### config.mk
export PLATFORM = asap7
export DESIGN_NAME = serial_subtractor_8bits_flat
export DESIGN_NICKNAME = d
export VERILOG_FILES = /design/src/rtl/serial_subtractor_8bits_pkg.sv /design/src/rtl/serial_subtractor_8bits_if.sv /design/src/rtl/serial_subtractor_8bits_full_subtractor.sv /design/src/rtl/serial_subtractor_8bits.sv /design/src/flat_wrapper.sv
export SDC_FILE = /design/constraint.sdc
export NUM_CORES = 1
export LEC_CHECK = 0
export BUFFER_PORTS_ARGS = -buffer_cell BUFx3_ASAP7_75t_R
export CELL_PAD_IN_SITES_DETAIL_PLACEMENT = 2
export CELL_PAD_IN_SITES_GLOBAL_PLACEMENT = 2
export CORE_MARGIN = 1
export CORE_UTILIZATION = 39
export CORNER = TC
export CTS_CLUSTER_DIAMETER = 10
export DETAILED_ROUTE_END_ITERATION = 10
export PLACE_DENSITY = 0.83
export SLEW_MARGIN = 20
export SYNTH_ARGS = -nofsm -noshare
export SYNTH_HDL_FRONTEND = slang
export SYNTH_SLANG_ARGS = --single-unit
### constraint.sdc
# times in ps, capacitances in fF
create_clock -name Sub_clk -period 360 [get_ports Sub_clk]
set_clock_uncertainty 10 [all_clocks]
set_input_delay 36 -clock Sub_clk [delete_from_list [all_inputs] [get_ports Sub_clk]]
set_output_delay 36 -clock Sub_clk [all_outputs]
set_load 0.5 [all_outputs]
### src/rtl/serial_subtractor_8bits_pkg.sv
// Shared constants for the bit-serial subtractor: state encoding and default width.
package sub_pkg;

  localparam int SUB_WIDTH = 8;

  localparam logic [1:0] IDLE = 2'd0;
  localparam logic [1:0] RUN  = 2'd1;
  localparam logic [1:0] DONE = 2'd2;

endpackage

### src/rtl/serial_subtractor_8bits_if.sv
// Handshake and operand/result bundle for the bit-serial subtractor.
// Clock and reset are kept as plain ports on the modules.
import sub_pkg::*;

interface serial_subtractor_8bits_if #(
  parameter int WIDTH = SUB_WIDTH
);

  logic             Sub_start;
  logic [WIDTH-1:0] Sub_in1;
  logic [WIDTH-1:0] Sub_in2;
  logic             Sub_busy;
  logic             Sub_done;
  logic [WIDTH-1:0] Sub_diff;
  logic             Sub_bout;
  logic             Sub_ovf;
  logic             Sub_zero;

  // Requester side: issues operands and start, observes status and results.
  modport master (
    output Sub_start, Sub_in1, Sub_in2,
    input  Sub_busy, Sub_done, Sub_diff, Sub_bout, Sub_ovf, Sub_zero
  );

  // Subtractor side.
  modport slave (
    input  Sub_start, Sub_in1, Sub_in2,
    output Sub_busy, Sub_done, Sub_diff, Sub_bout, Sub_ovf, Sub_zero
  );

endinterface

### src/rtl/serial_subtractor_8bits_full_subtractor.sv
// Single-bit full subtractor cell: in1 - in2 - bin.
module full_subtractor (
  input  logic FS_in1,
  input  logic FS_in2,
  input  logic FS_bin,
  output logic FS_diff,
  output logic FS_bout
);

  assign FS_diff = FS_in1 ^ FS_in2 ^ FS_bin;
  assign FS_bout = (~FS_in1 & FS_in2) | (~(FS_in1 ^ FS_in2) & FS_bin);

endmodule

### src/rtl/serial_subtractor_8bits.sv
// Bit-serial two's-complement subtractor, LSB first, one full-subtractor cell.
//
//   state | meaning
//   IDLE  | waiting for Sub_start; operands captured on the accepting edge
//   RUN   | one bit per clock through the cell, WIDTH edges in total
//   DONE  | one-cycle Sub_done pulse, then back to IDLE
//
// Result outputs only change on the final RUN edge, so the previous result
// stays visible for the whole of a new operation.
import sub_pkg::*;

module serial_subtractor_8bits #(
  parameter int WIDTH = SUB_WIDTH
) (
  input logic                     Sub_clk,
  input logic                     Sub_rst_n,
  serial_subtractor_8bits_if.slave bus
);

  localparam int CNT_W = $clog2(WIDTH + 1);

  logic [1:0]       state;
  logic [WIDTH-1:0] a_sr;
  logic [WIDTH-1:0] b_sr;
  logic [WIDTH-1:0] r_sr;
  logic             borrow;
  logic [CNT_W-1:0] cnt;

  logic [WIDTH-1:0] diff_q;
  logic             bout_q;
  logic             ovf_q;
  logic             zero_q;
  logic             done_q;

  logic             fs_diff;
  logic             fs_bout;
  logic             last_bit;
  logic [WIDTH-1:0] diff_final;

  full_subtractor u_fs (
    .FS_in1  (a_sr[0]),
    .FS_in2  (b_sr[0]),
    .FS_bin  (borrow),
    .FS_diff (fs_diff),
    .FS_bout (fs_bout)
  );

  // The counter reaches WIDTH-1 just before the last bit is processed.
  assign last_bit   = (state == RUN) && (cnt == CNT_W'(WIDTH - 1));
  assign diff_final = {fs_diff, r_sr[WIDTH-1:1]};

  // Sequencing, operand/result shift registers and result flag capture.
  // On the last bit a_sr[0]/b_sr[0] hold the original operand MSBs, which
  // is what the overflow test needs.
  always_ff @(posedge Sub_clk or negedge Sub_rst_n) begin
    if (!Sub_rst_n) begin
      state  <= IDLE;
      a_sr   <= '0;
      b_sr   <= '0;
      r_sr   <= '0;
      borrow <= 1'b0;
      cnt    <= '0;
      diff_q <= '0;
      bout_q <= 1'b0;
      ovf_q  <= 1'b0;
      zero_q <= 1'b0;
      done_q <= 1'b0;
    end else begin
      case (state)
        IDLE: begin
          done_q <= 1'b0;
          if (bus.Sub_start) begin
            a_sr   <= bus.Sub_in1;
            b_sr   <= bus.Sub_in2;
            r_sr   <= '0;
            borrow <= 1'b0;
            cnt    <= '0;
            state  <= RUN;
          end
        end
        RUN: begin
          r_sr   <= diff_final;
          a_sr   <= a_sr >> 1;
          b_sr   <= b_sr >> 1;
          borrow <= fs_bout;
          cnt    <= cnt + 1'b1;
          if (last_bit) begin
            state  <= DONE;
            diff_q <= diff_final;
            bout_q <= fs_bout;
            ovf_q  <= (a_sr[0] != b_sr[0]) && (fs_diff != a_sr[0]);
            zero_q <= (diff_final == '0);
            done_q <= 1'b1;
          end
        end
        DONE: begin
          done_q <= 1'b0;
          state  <= IDLE;
        end
        default: begin
          done_q <= 1'b0;
          state  <= IDLE;
        end
      endcase
    end
  end

  assign bus.Sub_busy = (state == RUN);
  assign bus.Sub_done = done_q;
  assign bus.Sub_diff = diff_q;
  assign bus.Sub_bout = bout_q;
  assign bus.Sub_ovf  = ovf_q;
  assign bus.Sub_zero = zero_q;

endmodule
### src/flat_wrapper.sv
// flat-port wrapper written by rule: the top's interface ports become plain ports
module serial_subtractor_8bits_flat 
#(
  parameter int WIDTH = SUB_WIDTH
)
  (Sub_clk, Sub_rst_n, bus_Sub_start, bus_Sub_in1, bus_Sub_in2, bus_Sub_busy, bus_Sub_done, bus_Sub_diff, bus_Sub_bout, bus_Sub_ovf, bus_Sub_zero);
  serial_subtractor_8bits_if #(.WIDTH(WIDTH)) bus_i ();
  input logic Sub_clk;
  input logic Sub_rst_n;
  input wire logic [$bits(bus_i.Sub_start)-1:0] bus_Sub_start;
  input wire logic [$bits(bus_i.Sub_in1)-1:0] bus_Sub_in1;
  input wire logic [$bits(bus_i.Sub_in2)-1:0] bus_Sub_in2;
  output wire logic [$bits(bus_i.Sub_busy)-1:0] bus_Sub_busy;
  output wire logic [$bits(bus_i.Sub_done)-1:0] bus_Sub_done;
  output wire logic [$bits(bus_i.Sub_diff)-1:0] bus_Sub_diff;
  output wire logic [$bits(bus_i.Sub_bout)-1:0] bus_Sub_bout;
  output wire logic [$bits(bus_i.Sub_ovf)-1:0] bus_Sub_ovf;
  output wire logic [$bits(bus_i.Sub_zero)-1:0] bus_Sub_zero;
  assign bus_i.Sub_start = bus_Sub_start;
  assign bus_i.Sub_in1 = bus_Sub_in1;
  assign bus_i.Sub_in2 = bus_Sub_in2;
  assign bus_Sub_busy = bus_i.Sub_busy;
  assign bus_Sub_done = bus_i.Sub_done;
  assign bus_Sub_diff = bus_i.Sub_diff;
  assign bus_Sub_bout = bus_i.Sub_bout;
  assign bus_Sub_ovf = bus_i.Sub_ovf;
  assign bus_Sub_zero = bus_i.Sub_zero;
  serial_subtractor_8bits #(.WIDTH(WIDTH)) u_core (.Sub_clk(Sub_clk), .Sub_rst_n(Sub_rst_n), .bus(bus_i));
endmodule
==> flow_summary_export.csv <==
group,metric,value,unit
grt,grtUsageTotal,6.40,%
clock_network,cts_resized,0,
worst_setup_path,cpPeakStageDelay,101,ps
logic_synthesis,ys_ff_latch,42,
power_and_ir_drop,ir_drop,3.61,mV
clock_network,insertion_delay,55,ps
grt,grt_use_m4,2.01,%
placed_design,dpl.hpwl,397,um
worst_setup_path,start_kind,"flip-flop",
grt,grt_max_degree,43,
power_and_ir_drop,p_total,0.688,mW
sta,fin_ws,30.9,ps
floorplan,die_area,116,um2
logic_synthesis,yosys.area.top_type,"DFFASRHQNx1",
clock_network,clock-sinks,42,
grt,first_global_vias,2032,
grt,grt_use_m2,13.8,%
floorplan,rows,32,
placed_design,place_congestion,0.528,
floorplan,fp.dieH,10.8,um
clock_network,cts_buffers,5,
grt,grt_overflow_total,0,
routing,first_iter_violations,68,
clock_network,max-clock-path-buffers,2,
logic_synthesis,avgSynthCellArea,0.153,um2
cells_and_area,fillers,521,
sta,slew-limit-headroom,59.8,%
power_and_ir_drop,power_frac_comb,47.8,%
power_and_ir_drop,p_seq_share,41.7,%
sta,rsz0062_at_grt,"false",
routing,wl_per_cell,1.68,um
cells_and_area,diodes,0,
logic_synthesis,syn-cell-area,30.0,um2
clock_network,cts-root-buf,"BUFx2",
cells_and_area,synthToLayoutAreaGrowth,22.6,%
routing,firstDrtPassIters,2,
logic_synthesis,synth_cells,196,
outcome,status,"finished, final reports clean",
job,cap_violations,0,
logic_synthesis,synth.top_cell.area_share,53.0,%
hold_path,hold_class,"input port to flip-flop",
sta,slew_viol_final,0,
logic_synthesis,seq_area_frac_synth,53.0,%
sta,fin_crit_sh,91.4,%
floorplan,ioPinCount,32,
grt,busiest_layer,"M2",
power_and_ir_drop,static-leakage-power,22.8,nW
sta,setup_viol,0,
sta,period_needed,329,ps
routing,avgViaCountPerCell,6.07,
clock_network,post-cts-setup-buffers,0,
routing,ant_nets,0,
power_and_ir_drop,sw_frac_of_total,38.0,%
power_and_ir_drop,intPower,0.426,mW
floorplan,core,75.6,um2
placed_design,pre_cts_ws,69.5,ps
sta,finalSetupTns,0,ps
placed_design,port_buffers,31,
worst_setup_path,worstSetupPathType,"flip-flop to primary output",
worst_setup_path,path_delay_family,"flip-flops",
grt,grt_util_m3,13.4,%
cells_and_area,stdcell_area,36.8,um2
worst_setup_path,worst_setup_path_end_kind,"primary output",
placed_design,dpl_cell_area,35.6,um2
grt,grt_pass1_wl,926,um
routing,num_vias,2064,
worst_setup_path,path_cells,"NAND2x2 -> INVx1 -> BUFx3",
clock_network,cts_tree,"built",
sta,finalHoldViolCount,0,
clock_network,cts_max_level,2,
floorplan,start_util,39.7,%
clock_network,clk_pin_slew,39,ps
logic_synthesis,yosysUniqueCellTypes,28,
sta,whs,1.37,ps
worst_setup_path,crit_path_top_delay_cell,"DFFASRHQNx1",
logic_synthesis,ys_top_cells_by_area,"DFFASRHQNx1 (53%), AOI21x1 (6.2%), OA211x2 (5.8%)",
worst_setup_path,cp_num_buf_inv,2,
logic_synthesis,yosysWarnings,1,
logic_synthesis,async_reset_ff_share,100,%
routing,drc,0,
sta,max_freq,3.04,GHz
cells_and_area,drive_gt1_share,31.5,%
power_and_ir_drop,power_density,18700,nW/um2
floorplan,dieWidth,10.8,um
worst_setup_path,path_max_fanout,16,
worst_setup_path,required,314,ps
logic_synthesis,synthFlopType,"DFFASRHQNx1",
power_and_ir_drop,power_frac_clock,10.5,%
worst_setup_path,arrival,283,ps
routing,wl,572,um
cells_and_area,final_net_count,295,
sta,worst_pin_slew,129,ps
power_and_ir_drop,switchingPower,0.261,mW
cell usage after synthesis (2+ instances only):
master,number
INVx3,2
AO21x1,8
NOR2x1,2
OR3x1,16
OA21x2,14
INVx1,34
OAI21x1,2
OA211x2,15
BUFx3,3
DFFASRHQNx1,42
AOI21x1,16
AND3x1,3
AND2x2,2
BUFx2,6
NAND2x1,11
OAI22x1,8
sequential cells by signal, indices dropped and copies added (netlist names):
register / cells
u_core.state: 2
u_core.a_sr: 8
u_core.r_sr: 7
u_core.cnt: 4
u_core.bus.Sub_bout: 1
u_core.b_sr: 8
u_core.bus.Sub_diff: 8
u_core.bus.Sub_ovf: 1
u_core.borrow: 1
u_core.bus.Sub_done: 1
u_core.bus.Sub_zero: 1
routing by layer:
| metal | vias up | wire length, um |
|---|---|---|
| M1 | 765 | - |
| M2 | 1204 | 227 |
| M3 | 75 | 291 |
| M4 | 20 | 33 |
| M5 | 0 | 20 |
| M6 | 0 | 0 |
| M7 | - | 0 |
path summary, 6_finish.rpt:
| kind | slack, ps | cells past startpoint | start | to |
|---|---|---|---|---|
| min in group asynchronous | 13 | 3 | Sub_rst_n | u_core.cnt[1] |
| hold / removal | 1 | 4 | bus_Sub_in1[5] | u_core.a_sr[5] |
| max in group asynchronous | 292 | 3 | Sub_rst_n | u_core.a_sr[2] |
| setup reg to reg | 67 | 6 | u_core.b_sr[0] | u_core.bus.Sub_zero |
| setup / recovery | 31 | 3 | u_core.state[1] | bus_Sub_busy |
| hold reg to reg | 45 | 1 | u_core.b_sr[1] | u_core.b_sr[1] |
final cells by class:
class	instances	area [um2]	area share (%)
tie	42	1.84	4.99
clock buffer	6	0.539	1.46
multi-input combinational	105	11.2	30.5
timing repair buffer	42	3.56	9.66
inverter	37	1.72	4.67
sequential	42	15.9	43.2
tap	64	1.87	5.07
clock inverter	2	0.146	0.396
kinds of logic after synthesis:
kind of cell / Yosys count / synth area share (%)
AND/OR/NAND/NOR: 40 / 12.5
adder cells (fa/ha/maj): 1 / 0.680
AO/OA/AOI/OAI: 64 / 24.2
flip-flops: 42 / 53.0
other: 1 / 0.146
buffers and inverters: 48 / 9.42
what timing repair did:
action / in CTS / in global routing
endpoints found under the hold margin: 44 / 10
hold buffers: 3 / 5
endpoints found under the setup margin: 0 / 0
power groups by stage:
stage                     combinational (mW)  clock (mW)  sequential [mW]
final                                  0.329      0.0723            0.287
after global routing                   0.348      0.0768            0.292
after CTS                              0.331      0.0738            0.287
after detailed placement               0.330           0            0.293
after global placement                 0.324           0            0.291
after floorplan                        0.281           0            0.281
layout by cell type (no fill, tap or decap), types with 2 or more instances in the layout:
master / Yosys / layout
NAND2x1: 11 / 11
INVx1: 34 / 34
TIEHIx1: 1 / 42
OAI21x1: 2 / 2
AND3x1: 3 / 3
AOI21x1: 16 / 16
AO21x1: 8 / 8
OA21x2: 14 / 14
OA211x2: 15 / 15
DFFASRHQNx1: 42 / 42
NOR2x1: 2 / 2
OR3x1: 16 / 16
OAI22x1: 8 / 8
BUFx3: 3 / 34
BUFx2: 6 / 13
AND2x2: 2 / 2
INVx3: 2 / 4
worst register-to-register path: cells and delay by family, from the launching register on:
| kind | cells | stage delay, ps |
|---|---|---|
| DFF | 1 | 70 |
| adders and majority gates | 1 | 71 |
| and+or+nand+nor | 2 | 65 |
| AOI/OAI and AO/OA | 1 | 15 |
| buffers and inverters | 2 | 49 |
per-stage QoR:
stage          util [%]  instances
2_1_floorplan         -        237
3_3_place_gp       47.0        324
3_5_place_dp       47.0        324
4_1_cts            48.2        335
5_1_grt            48.7        340
6_report           48.7        340
No activity file was read; power rests on OpenSTA's default activity.
